$ cat src/rtl/vector_lane_recaller.sv
`timescale 1ns/1ps
// -----------------------------------------------------------------------------
// vector_lane_recaller
//
// Receiving end of the dispatcher->lanes path in the vector function unit.
// Each accepted beat carries one element per lane. Beats are assembled into a
// full vector register image. After the last beat for the active vector length
// (vl), the image is offered to writeback with a valid/ready handshake.
//
// Optional feature macro: VECTOR_RECALLER_MASK_EN
//   When defined, adds mask_in and old_data_in, both sampled with start_in.
//   The image starts from old_data_in instead of zero, and only elements with
//   index < vl and mask bit set are overwritten.
//
// Ports
//   clk              in   clock, rising edge
//   rst              in   synchronous active-high reset
//   start_in         in   begin a collection (honoured only in IDLE)
//   vl_in            in   active length 0..VECTOR_SIZE, sampled with start_in
//   busy_out         out  recaller not idle
//   lane_valid_in    in   lanes present a beat
//   lane_ready_out   out  recaller accepts a beat (COLLECT only)
//   lane_data_in     in   lane k at bits [k*LEN +: LEN]
//   result_valid_out out  assembled vector available
//   result_ready_in  in   writeback consumes the result
//   result_out       out  element i at bits [i*LEN +: LEN]
//   mask_in          in   (mask build) per-element write enable
//   old_data_in      in   (mask build) prior contents of the destination
// -----------------------------------------------------------------------------
module vector_lane_recaller #(
  parameter int LEN              = 32,
  parameter int VECTOR_SIZE      = 8,
  parameter int ENTRY_INDEX_SIZE = 3,
  parameter int LANE_SIZE        = 2,
  parameter int LANE_INDEX_SIZE  = 1
) (
  input  logic                          clk,
  input  logic                          rst,
  input  logic                          start_in,
  input  logic [ENTRY_INDEX_SIZE:0]     vl_in,
  output logic                          busy_out,
  input  logic                          lane_valid_in,
  output logic                          lane_ready_out,
  input  logic [LANE_SIZE*LEN-1:0]      lane_data_in,
  output logic                          result_valid_out,
  input  logic                          result_ready_in,
  output logic [VECTOR_SIZE*LEN-1:0]    result_out
`ifdef VECTOR_RECALLER_MASK_EN
  ,
  input  logic [VECTOR_SIZE-1:0]        mask_in,
  input  logic [VECTOR_SIZE*LEN-1:0]    old_data_in
`endif
);

  localparam int VL_W  = ENTRY_INDEX_SIZE + 1;
  localparam int PTR_W = ENTRY_INDEX_SIZE - LANE_INDEX_SIZE;

  typedef enum logic [1:0] {
    IDLE,
    COLLECT,
    DONE
  } state_t;

  state_t                       state;
  state_t                       state_next;
  logic [VL_W-1:0]              vl_q;
  logic [PTR_W-1:0]             beat_ptr;
  logic [VECTOR_SIZE*LEN-1:0]   result_q;
`ifdef VECTOR_RECALLER_MASK_EN
  logic [VECTOR_SIZE-1:0]       mask_q;
`endif

  logic                         start_accept;
  logic                         transfer;
  logic [VL_W-1:0]              beat_count;
  logic                         last_hit;
  logic [VECTOR_SIZE-1:0]       elem_we;

  // ceil(vl / LANE_SIZE); cannot overflow VL_W since vl <= VECTOR_SIZE.
  assign beat_count = (vl_q + VL_W'(LANE_SIZE - 1)) >> LANE_INDEX_SIZE;
  // Only evaluated in COLLECT, where vl_q >= 1, so beat_count - 1 is valid.
  assign last_hit   = (VL_W'(beat_ptr) == (beat_count - VL_W'(1)));

  assign start_accept = (state == IDLE) && start_in;
  assign transfer     = (state == COLLECT) && lane_valid_in;

  // Handshake outputs decode the state register only, so lane_valid_in never
  // reaches lane_ready_out combinationally.
  assign busy_out         = (state != IDLE);
  assign lane_ready_out   = (state == COLLECT);
  assign result_valid_out = (state == DONE);
  assign result_out       = result_q;

  always_ff @(posedge clk) begin
    // NOTE: every sequential assignment is non-blocking so all registers
    // update from the same pre-edge values regardless of statement order.
    if (rst) state <= IDLE;
    else     state <= state_next;
  end

  always_comb begin
    // NOTE: defaulting state_next before the case keeps every path assigned,
    // so no latch is inferred when a branch leaves the state unchanged.
    state_next = state;
    unique case (state)
      IDLE: begin
        if (start_in) state_next = (vl_in == '0) ? DONE : COLLECT;
      end
      COLLECT: begin
        if (transfer && last_hit) state_next = DONE;
      end
      DONE: begin
        // start_in is deliberately ignored here, even alongside the handshake.
        if (result_ready_in) state_next = IDLE;
      end
      default: state_next = IDLE;
    endcase
  end

  // Element i belongs to beat i/LANE_SIZE, lane i%LANE_SIZE. It is written
  // only when that beat transfers and the element lies inside vl.
  always_comb begin
    elem_we = '0;
    for (int i = 0; i < VECTOR_SIZE; i++) begin
      elem_we[i] = transfer
                && (beat_ptr == PTR_W'(i / LANE_SIZE))
                && (VL_W'(i) < vl_q)
`ifdef VECTOR_RECALLER_MASK_EN
                && mask_q[i]
`endif
                ;
    end
  end

  always_ff @(posedge clk) begin
    if (rst) begin
      vl_q     <= '0;
      beat_ptr <= '0;
      // NOTE: the result register is reset (not left uninitialised like a
      // storage array) because result_out must read zero straight after rst.
      result_q <= '0;
`ifdef VECTOR_RECALLER_MASK_EN
      mask_q   <= '0;
`endif
    end else if (start_accept) begin
      vl_q     <= vl_in;
      beat_ptr <= '0;
`ifdef VECTOR_RECALLER_MASK_EN
      mask_q   <= mask_in;
      result_q <= old_data_in;
`else
      result_q <= '0;
`endif
    end else if (transfer) begin
      // Pointer holds on the final beat so it never wraps within an op.
      if (!last_hit) beat_ptr <= beat_ptr + PTR_W'(1);
      for (int i = 0; i < VECTOR_SIZE; i++) begin
        if (elem_we[i]) begin
          result_q[i*LEN +: LEN] <= lane_data_in[(i % LANE_SIZE)*LEN +: LEN];
        end
      end
    end
  end

endmodule

$ cat config.mk
export PLATFORM = ihp-sg13g2
export DESIGN_NAME = vector_lane_recaller
export DESIGN_NICKNAME = d
export VERILOG_FILES = /design/src/rtl/vector_lane_recaller.sv
export SDC_FILE = /design/constraint.sdc
export NUM_CORES = 1
export LEC_CHECK = 0
export ABC_AREA = 1
export BUFFER_PORTS_ARGS = -buffer_cell sg13g2_buf_4
export CORE_MARGIN = 20
export CORE_UTILIZATION = 40
export CTS_CLUSTER_DIAMETER = 60
export DETAILED_ROUTE_END_ITERATION = 10
export GPL_TIMING_DRIVEN = 0
export PLACE_DENSITY = 0.6
export SLEW_MARGIN = 20
export SYNTH_ARGS = -nofsm -noshare
export SYNTH_HDL_FRONTEND = slang
export SYNTH_SLANG_ARGS = --single-unit
$ cat constraint.sdc
create_clock -name clk -period 1.41 [get_ports clk]
set_clock_uncertainty 0.05 [all_clocks]
set_input_delay 0.282 -clock clk [delete_from_list [all_inputs] [get_ports clk]]
set_output_delay 0.282 -clock clk [all_outputs]
set_load 0.005 [all_outputs]
# After elaboration in Yosys (flattened, before gate mapping)
# Index checks and enable logic that the tools add are counted.
[totals]
regBits = 264
input_bits = 73
out_inout_bits = 259
word_cells = 67
[op_classes]
add_sub_neg = 3
order_cmp = 8
eq_ne = 9
muxes = 5
n_bitwise = 1
n_reduce_logical = 30
[op_table]
columns = ["cell", "n"]
rows = [
  ["$reduce_and 2->1", 9],
  ["$lt 3x4->1 const A", 4],
  ["$logic_and 1x1->1", 15],
  ["$lt 1x4->1 const A", 2],
  ["$lt 2x4->1 const A", 2],
  ["$mux 2", 4],
  ["$eq 2x2->1 const B", 3],
  ["$pmux 2 s3", 1],
  ["$add 4x1->4 const B", 1],
  ["$eq 2x1->1 const B", 2],
  ["$eq 2x4->1", 1],
  ["$logic_not 2->1", 2],
  ["$logic_not 4->1", 1],
  ["$ne 2x1->1 const B", 2],
  ["$sub 3x1->4 const B", 1],
  ["$reduce_and 3->1", 1],
  ["$add 2x1->2 const B", 1],
  ["$ne 2x2->1 const B", 1],
  ["$reduce_bool 2->1", 1],
  ["$reduce_or 2->1", 1],
  ["$not 1->1", 1],
]

# Longest topological paths before layout
# Gate-level depths: netlist of run 1.
[depth]
depth_word = 6
ltp_mapped = 10
ltp_nobuf = 9

# Worst setup path before layout of run 1
# OpenSTA, ideal clock, no wires.
[synth_path]
path_type = "reg2reg"
startpoint = "register state[0]"
endpoint = "register result_q[163], in the netlist result_out[163]"
setup_time_ns = 0.122
t_arrival_ns = 1.003
t_required_ns = 1.238
setup_slack_ns = 0.235
path_stages_with_launch = 10
n_path_buf = 2
period_less_slack_ns = 1.175
cell_sequence = "dfrbpq_1 -> inv_4 -> nor2_2 -> nand2_2 -> nor4_2 -> nor2b_2 -> buf_8 -> buf_16 -> o21ai_1 -> a21oi_2"
[synth_between]
elab_chain_cells = 5
word_cells_on_any_way = 8
classes_between = "eq/ne (1); reduce/logical (7)"
[synth_rtl]
columns = ["item", "line", "rtl"]
rows = [
  ["start, declared", "64", "state_t state;"],
  ["start signal, assigned", "98", "else state <= state_next;"],
  ["$eq 2x1->1 (*)", "n/a", ""],
  ["named net lane_ready_out", "43", "output logic lane_ready_out,"],
  ["$logic_and 1x1->1 (*)", "85", "assign transfer = (state == COLLECT) && lane_valid_in;"],
  ["$logic_and 1x1->1", "126", "&& (beat_ptr == PTR_W'(i / LANE_SIZE))"],
  ["$logic_and 1x1->1", "127", "&& (VL_W'(i) < vl_q)"],
  ["$reduce_and 2->1 (no line) (*)", "n/a", ""],
  ["end signal, assigned by index", "159", "result_q[i*LEN +: LEN] <= lane_data_in[(i % LANE_SIZE)*LEN +: LEN];"],
  ["end, declared", "68", "logic [VECTOR_SIZE*LEN-1:0] result_q;"],
]
# The timed path passes the listed nets; every way through them passes the cells marked *.
# A chain may end at the register's enable or synchronous reset.

# Worst setup path in the final report of run 1
[layout_path]
startpoint = "register state[0]"
endpoint = "register result_q[181], in the netlist result_out[181]"
[layout_between]
elab_chain_cells = 5
word_cells_on_any_way = 8
classes_between = "eq/ne (1); reduce/logical (7)"
[layout_rtl]
columns = ["item", "line"]
rows = [
  ["$eq 2x1->1", "85"],
  ["$logic_and 1x1->1", "85"],
  ["$logic_and 1x1->1", "126"],
  ["$logic_and 1x1->1", "127"],
  ["$reduce_and 2->1 (no line)", "n/a"],
]
# Several ways; a longest one is shown, not always the timed one.

==> results.toml, run 1 <==
[route]
drc = 0
drtPass1Iterations = 4
wire_per_inst_microns = 31.47
totalWireLength_microns = 61880
postRouteAntennaNets = 0
wl_metal3_microns = 28930
vias = 10250
wl_metal2_microns = 31570
metal4_length_microns = 1279
dr.first_iter.drc_count = 385
viasPerCell = 5.211

[yosys]
ys_seq_elements = 264
yosys.cell_types.count = 27
seq_area_frac_synth_pct = 60.65
yosysTopAreaCellShare_pct = 60.65
syn_area_sq_mm = 0.02132
synth.avg_cell_area_sq_um = 17.62
synth_top_area_cell = "dfrbpq_1"
syn_inst = 1210
netlist_top_cells_area = "dfrbpq_1 61%, o21ai_1 11%, a21oi_1 9.7%"
yosysWarnings = 1

[critical_path]
r2r_end = "result_out[181]"
reg2reg_depth = 11
worst-path-max-fanout = 8
crit_path_start_kind = "flip-flop"
cp.required_ns = 1.54
crit_type = "flip-flop to flip-flop"
r2r_start = "state[0]"
worstPathArrival_ns = 1.47
end_kind = "flip-flop"
r2r_setup_slack_ns = 0.07

[clocking]
cts-buffers-inserted = 46
clkTransAtPathRegs_ns = 0.02
clockRootBuffer = "buf_8"
cts_sinks = 264
htreeDepth = 3
cts.path.max_buffers = 3
cts_hold_buf = 0
cts_tree = "done"
clock_latency_ns = 0.31

[timing]
drv_fanout = 0
setup_violations = 0
fin_tns_setup_ns = 0
rsz0062_at_grt = "yes"
hold_viol = 0
timing.final.crit_share_pct = 94.81
hold_ws_ns = 0.07175
finalCriticalPeriod_ns = 1.337
tightest_slew_ns = 0.2195
max_slew_margin_pct = 91.24
final_max_slew_viol_count = 0
max_freq_mhz = 748.1

[power_and_ir_drop]
p_total_mw = 19.96
powerDensity_mw_per_mm2 = 611.5
leakage_nw = 1519
vdd_ir_drop_max_mv = 10.75

[floorplan]
fp.dieH_microns = 270.9
start_util_pct = 40.81
die_w_microns = 270.9
row_count = 60
core_sq_mm = 0.05225
io_pins = 332
dieArea_sq_mm = 0.07338
tapCellCount = 0

[cells_and_area]
final_cells = 1966
n_fill_cell = 2659
final_cell_mix = "371 x buf_4, 277 x inv_1, 264 x tiehi"
antenna_cells = 0
nets = 2022
layout_commonest_cell = "buf_4"
area_growth_pct = 53.04
final_layout_size_suffix_gt1_share_pct = 31.59

[min_path]
hold_start = "rst"
hold_depth = 2
hp-class = "primary input to flip-flop"
hold_path_end = "state[1]"

[place]
dp_hpwl_microns = 50950
place_inst = 1889
finalWeightedCongestion = 0.5778
portBuffers = 331

[run]
drv_cap = 0

[grt]
track_usage_pct = 10.85
grt.overflow.total = 0
grt_pass1_vias = 10800
grt_max_degree = 9
grt_pass1_wl_microns = 87700
antenna_found_initial = 0

[run_status]
status = "finished, final reports clean"
area by class of cell:
cell class / count / area [sq um] / share of cell area [%]
Sequential cell: 264 / 12940 / 39.64
Tie cell: 264 / 1916 / 5.871
Clock buffer: 53 / 2121 / 6.499
Multi-Input combinational cell: 581 / 5516 / 16.90
Inverter: 274 / 1501 / 4.598
Buffer: 90 / 1735 / 5.315
Clock inverter: 12 / 79.83 / 0.2446
Timing Repair Buffer: 428 / 6831 / 20.93
kinds of logic (layout without fill, tap and decap cells):
logic type	Yosys count	after routing	share of synthesized area [%]
and+or+nand+nor	48	48	1.974
AOI/OAI and AO/OA	528	528	23.39
buffers and inverters	364	857	13.61
other	1	264	0.03403
xor gates and xnor gates	5	5	0.3403
DFF	264	264	60.65
what timing repair did:
item	CTS	global route
setup buffers	5	7
gates resized for setup	174	92
pin swaps	9	31
cloned	0	0
hold endpoints to repair	0	0
setup endpoints to repair	258	235
routing by layer:
layer,vias up,part of all wire (%),track usage [%]
Metal1,5374,-,-
Metal2,4732,51,25.64
Metal3,137,47,18.37
Metal4,2,2.1,0.1180
Metal5,-,0.16,0
state kept, by name, summed over array words and instances (netlist names):
signal      count
beat_ptr        2
result_out    256
state           2
vl_q            4
Yosys cell counts:
cell	number
nand3_1	4
nor2b_1	1
nor2b_2	1
xor2_1	3
nor3_2	3
and2_2	1
nor4_2	1
nor3_1	1
a21oi_1	229
xnor2_1	2
inv_1	273
nand2_1	22
buf_2	36
o21ai_1	262
dfrbpq_1	264
nand2_2	1
buf_16	3
a21oi_2	36
tiehi	1
nor4_1	1
buf_1	2
a22oi_1	1
nor2_2	1
buf_8	24
nor2_1	11
inv_4	1
buf_4	25
critical path: stages, from the launching register on:
cell and delay, ns:
dfrbpq_2 0.21, inv_4 0.03, nor2_2 0.06, nand2_2 0.11, nor4_2 0.13, nor2b_2 0.16, buf_8 0.09, buf_16 0.08
buf_16 0.07, buf_16 0.07, o21ai_1 0.07, a21oi_2 0.07
where the power goes:
part           switching (mW)  total [mW]  internal, mW
logic                    1.12        2.21          1.09
clock network            2.43        7.25          4.82
registers              0.0795        10.5          10.4
total                    3.63        20.0          16.3
how the worst max path moves through the flow:
| stage | end | cells after the start | from |
|---|---|---|---|
| 2_1_floorplan | result_out[163] | 9 | state[0] |
| 3_3_place_gp | result_out[40] | 10 | start_in |
| 3_5_place_dp | result_out[224] | 13 | start_in |
| 4_1_cts | result_out[9] | 13 | state[0] |
| 5_1_grt | result_out[181] | 11 | state[0] |
| 6_report | result_out[181] | 11 | state[0] |
per-stage QoR:
stage	setup WS, ns	util (%)	cell area, sq um
floorplan	0.2351	-	23230
global placement	-0.04313	53.66	28040
detailed placement	-0.7866	54.84	28650
CTS	0.0009116	60.67	31700
global route	-0.005700	62.45	32640
finish	0.07323	62.45	32640
Power figures use the tool's default switching activity.
==> run 2, diff against run 1 <==
--- a/config.mk
+++ b/config.mk
@@ -12,7 +12,7 @@
 export CTS_CLUSTER_DIAMETER = 60
 export DETAILED_ROUTE_END_ITERATION = 10
 export GPL_TIMING_DRIVEN = 0
-export PLACE_DENSITY = 0.6
+export PLACE_DENSITY = 0.63
 export SLEW_MARGIN = 20
 export SYNTH_ARGS = -nofsm -noshare
 export SYNTH_HDL_FRONTEND = slang
==> constraint.sdc (replaced) <==
create_clock -name clk -period 1.2 [get_ports clk]
set_clock_uncertainty 0.05 [all_clocks]
set_input_delay 0.24 -clock clk [delete_from_list [all_inputs] [get_ports clk]]
set_output_delay 0.24 -clock clk [all_outputs]
set_load 0.005 [all_outputs]
==> run 2 against run 1 <==
Effect of this change: the flow now finishes with violations (negative setup slack); maximum frequency decreased by 7.7%; sequential share of layout area decreased by 4.4 points; highest routed layer unchanged; largest cell class unchanged; design area increased by 12%; flip-flop and latch count unchanged; global-route usage increased by 0.44 points; combinational power increased by 57%; setup slack got worse by 0.32 ns; largest power group unchanged; via count increased by 5.0%; non-clock buffer count increased by 64; register-to-register slack got worse by 0.32 ns.
==> results.toml, run 2 (synthesis results as in run 1) <==
[run_status]
status = "finished, violations left"
violations = "negative setup slack"

[critical_path]
slowest_stage = "dfrbpq_2"
r2r_start = "state[0]"
worstPathArrival_ns = 1.58
cp.required_ns = 1.33
r2r_end = "result_out[106]"
crit_buf_inv = 7
critical-path-max-stage-delay_ns = 0.20
worst-path-max-fanout = 8
cp_top_family = "buffers and inverters"
end_kind = "flip-flop"
crit_type = "flip-flop to flip-flop"
crit_chain = "inv_4, nor2_2, nand2_2, nor3_2, buf_1, nand2_2, buf_8, buf_16, buf_1, buf_4, buf_16, o21ai_1, a21oi_2"
r2r_setup_slack_ns = -0.25
reg2reg_depth = 13
crit_path_start_kind = "flip-flop"

[cells_and_area]
layout_commonest_cell = "buf_4"
final_cell_mix = "349 x buf_4, 278 x inv_1, 264 x tiehi"
n_fill_cell = 2225
area_growth_pct = 71.98
fin_area_sq_mm = 0.03667
final_layout_size_suffix_gt1_share_pct = 35.31
antenna_cells = 0
largest_register_ffs = 256
final_cells = 2028
nets = 2085
postLayoutCoreUtil_pct = 70.18

[timing]
setup_violations = 253
max_slew_margin_pct = 91.28
finalCriticalPeriod_ns = 1.448
tightest_slew_ns = 0.2188
max_freq_mhz = 690.6
rsz0062_at_grt = "yes"
final_max_slew_viol_count = 0
worst_slack_ns = -0.2480
timing.final.crit_share_pct = 120.7
drv_fanout = 0
hold_viol = 0

[place]
portBuffers = 331
post_dp_cell_area_sq_mm = 0.02865
finalWeightedCongestion = 0.5818
dp_hpwl_microns = 50410
place_inst = 1889

[grt]
track_usage_pct = 11.29
grt.overflow.total = 0
grt_max_degree = 9
grt_pass1_wl_microns = 91920
antenna_found_initial = 0
grt_pass1_vias = 11200

[floorplan]
fp.dieH_microns = 270.9
start_util_pct = 40.81
dieArea_sq_mm = 0.07338
die_w_microns = 270.9
core_sq_mm = 0.05225
tapCellCount = 0
io_pins = 332
row_count = 60

[route]
wire_per_inst_microns = 32.47
postRouteAntennaNets = 0
totalWireLength_microns = 65850
drc = 0
vias = 10760
viasPerCell = 5.306
dr.first_iter.drc_count = 537
drtPass1Iterations = 5

[min_path]
hold_path_end = "vl_q[0]"
hold_start = "vl_in[0]"
hp-class = "primary input to flip-flop"
hold_depth = 3

[clocking]
clockRootBuffer = "buf_8"
htreeDepth = 3
clock_latency_ns = 0.31
cts_tree = "done"
cts.path.max_buffers = 3
cts-buffers-inserted = 45
clkTransAtPathRegs_ns = 0.03
cts_sinks = 264

[power_and_ir_drop]
vdd_ir_drop_max_mv = 16.09
p_total_mw = 24.28
leakage_nw = 1408
powerDensity_mw_per_mm2 = 662.0

[run]
drv_cap = 0
## run 2: worst min-delay path: cells and delay by family
family | cells | cell delay [ns]
AOI/OAI and AO/OA | 1 | 0.05
buffers and inverters | 2 | 0.09
## run 2: where the power goes
| part | internal (mW) | switching [mW] | total, mW |
|---|---|---|---|
| logic | 1.93 | 1.53 | 3.46 |
| registers | 12.2 | 0.104 | 12.3 |
| clock network | 5.59 | 2.88 | 8.47 |
## run 2: area by class of cell
| type | instances | area (sq um) | area share, % |
|---|---|---|---|
| buffer | 78 | 2515 | 6.857 |
| clock buffer | 52 | 2097 | 5.719 |
| clock inverter | 11 | 67.13 | 0.1831 |
| inverter | 274 | 1501 | 4.091 |
| multi-input combinational | 581 | 5802 | 15.82 |
| sequential | 264 | 12940 | 35.27 |
| tie | 264 | 1916 | 5.224 |
| timing repair buffer | 504 | 9839 | 26.83 |
## run 2: worst max-delay path by stage
stage / from / end / cells after the start
floorplan: state[0] / result_out[163] / 9
global placement: state[0] / result_out[42] / 10
detailed placement: state[0] / result_out[196] / 13
CTS: state[0] / result_out[168] / 11
global route: state[0] / result_out[114] / 13
finish: state[0] / result_out[106] / 13
## run 2: routing by layer
| layer | routed length (microns) | up-vias | global-route usage, % |
|---|---|---|---|
| Metal5 | 28 | - | 0 |
| Metal4 | 2005 | 4 | 0.3539 |
| Metal3 | 29410 | 207 | 18.38 |
| Metal2 | 34410 | 5061 | 27.38 |
| Metal1 | - | 5488 | - |
## run 2: what timing repair did
item                                    4_1_cts  5_1_grt
endpoints found under the hold margin         0        1
pin swaps                                    63       69
endpoints found under the setup margin      258      262
resized for setup                           453      103
gates cloned                                  0        0
hold buffers                                  0        2
setup buffers                                65       37
## run 2: per-stage QoR
step           setup slack (ns)  TNS (ns)  hold slack, ns
6_report                -0.2480    -27.59         0.05733
5_1_grt                 -0.3041    -47.53         0.02664
4_1_cts                 -0.2030    -33.36        0.007898
3_5_place_dp            -0.9690   -180.09          0.2312
3_3_place_gp            -0.2693    -43.85          0.2265
2_1_floorplan           0.02515         0          0.2225
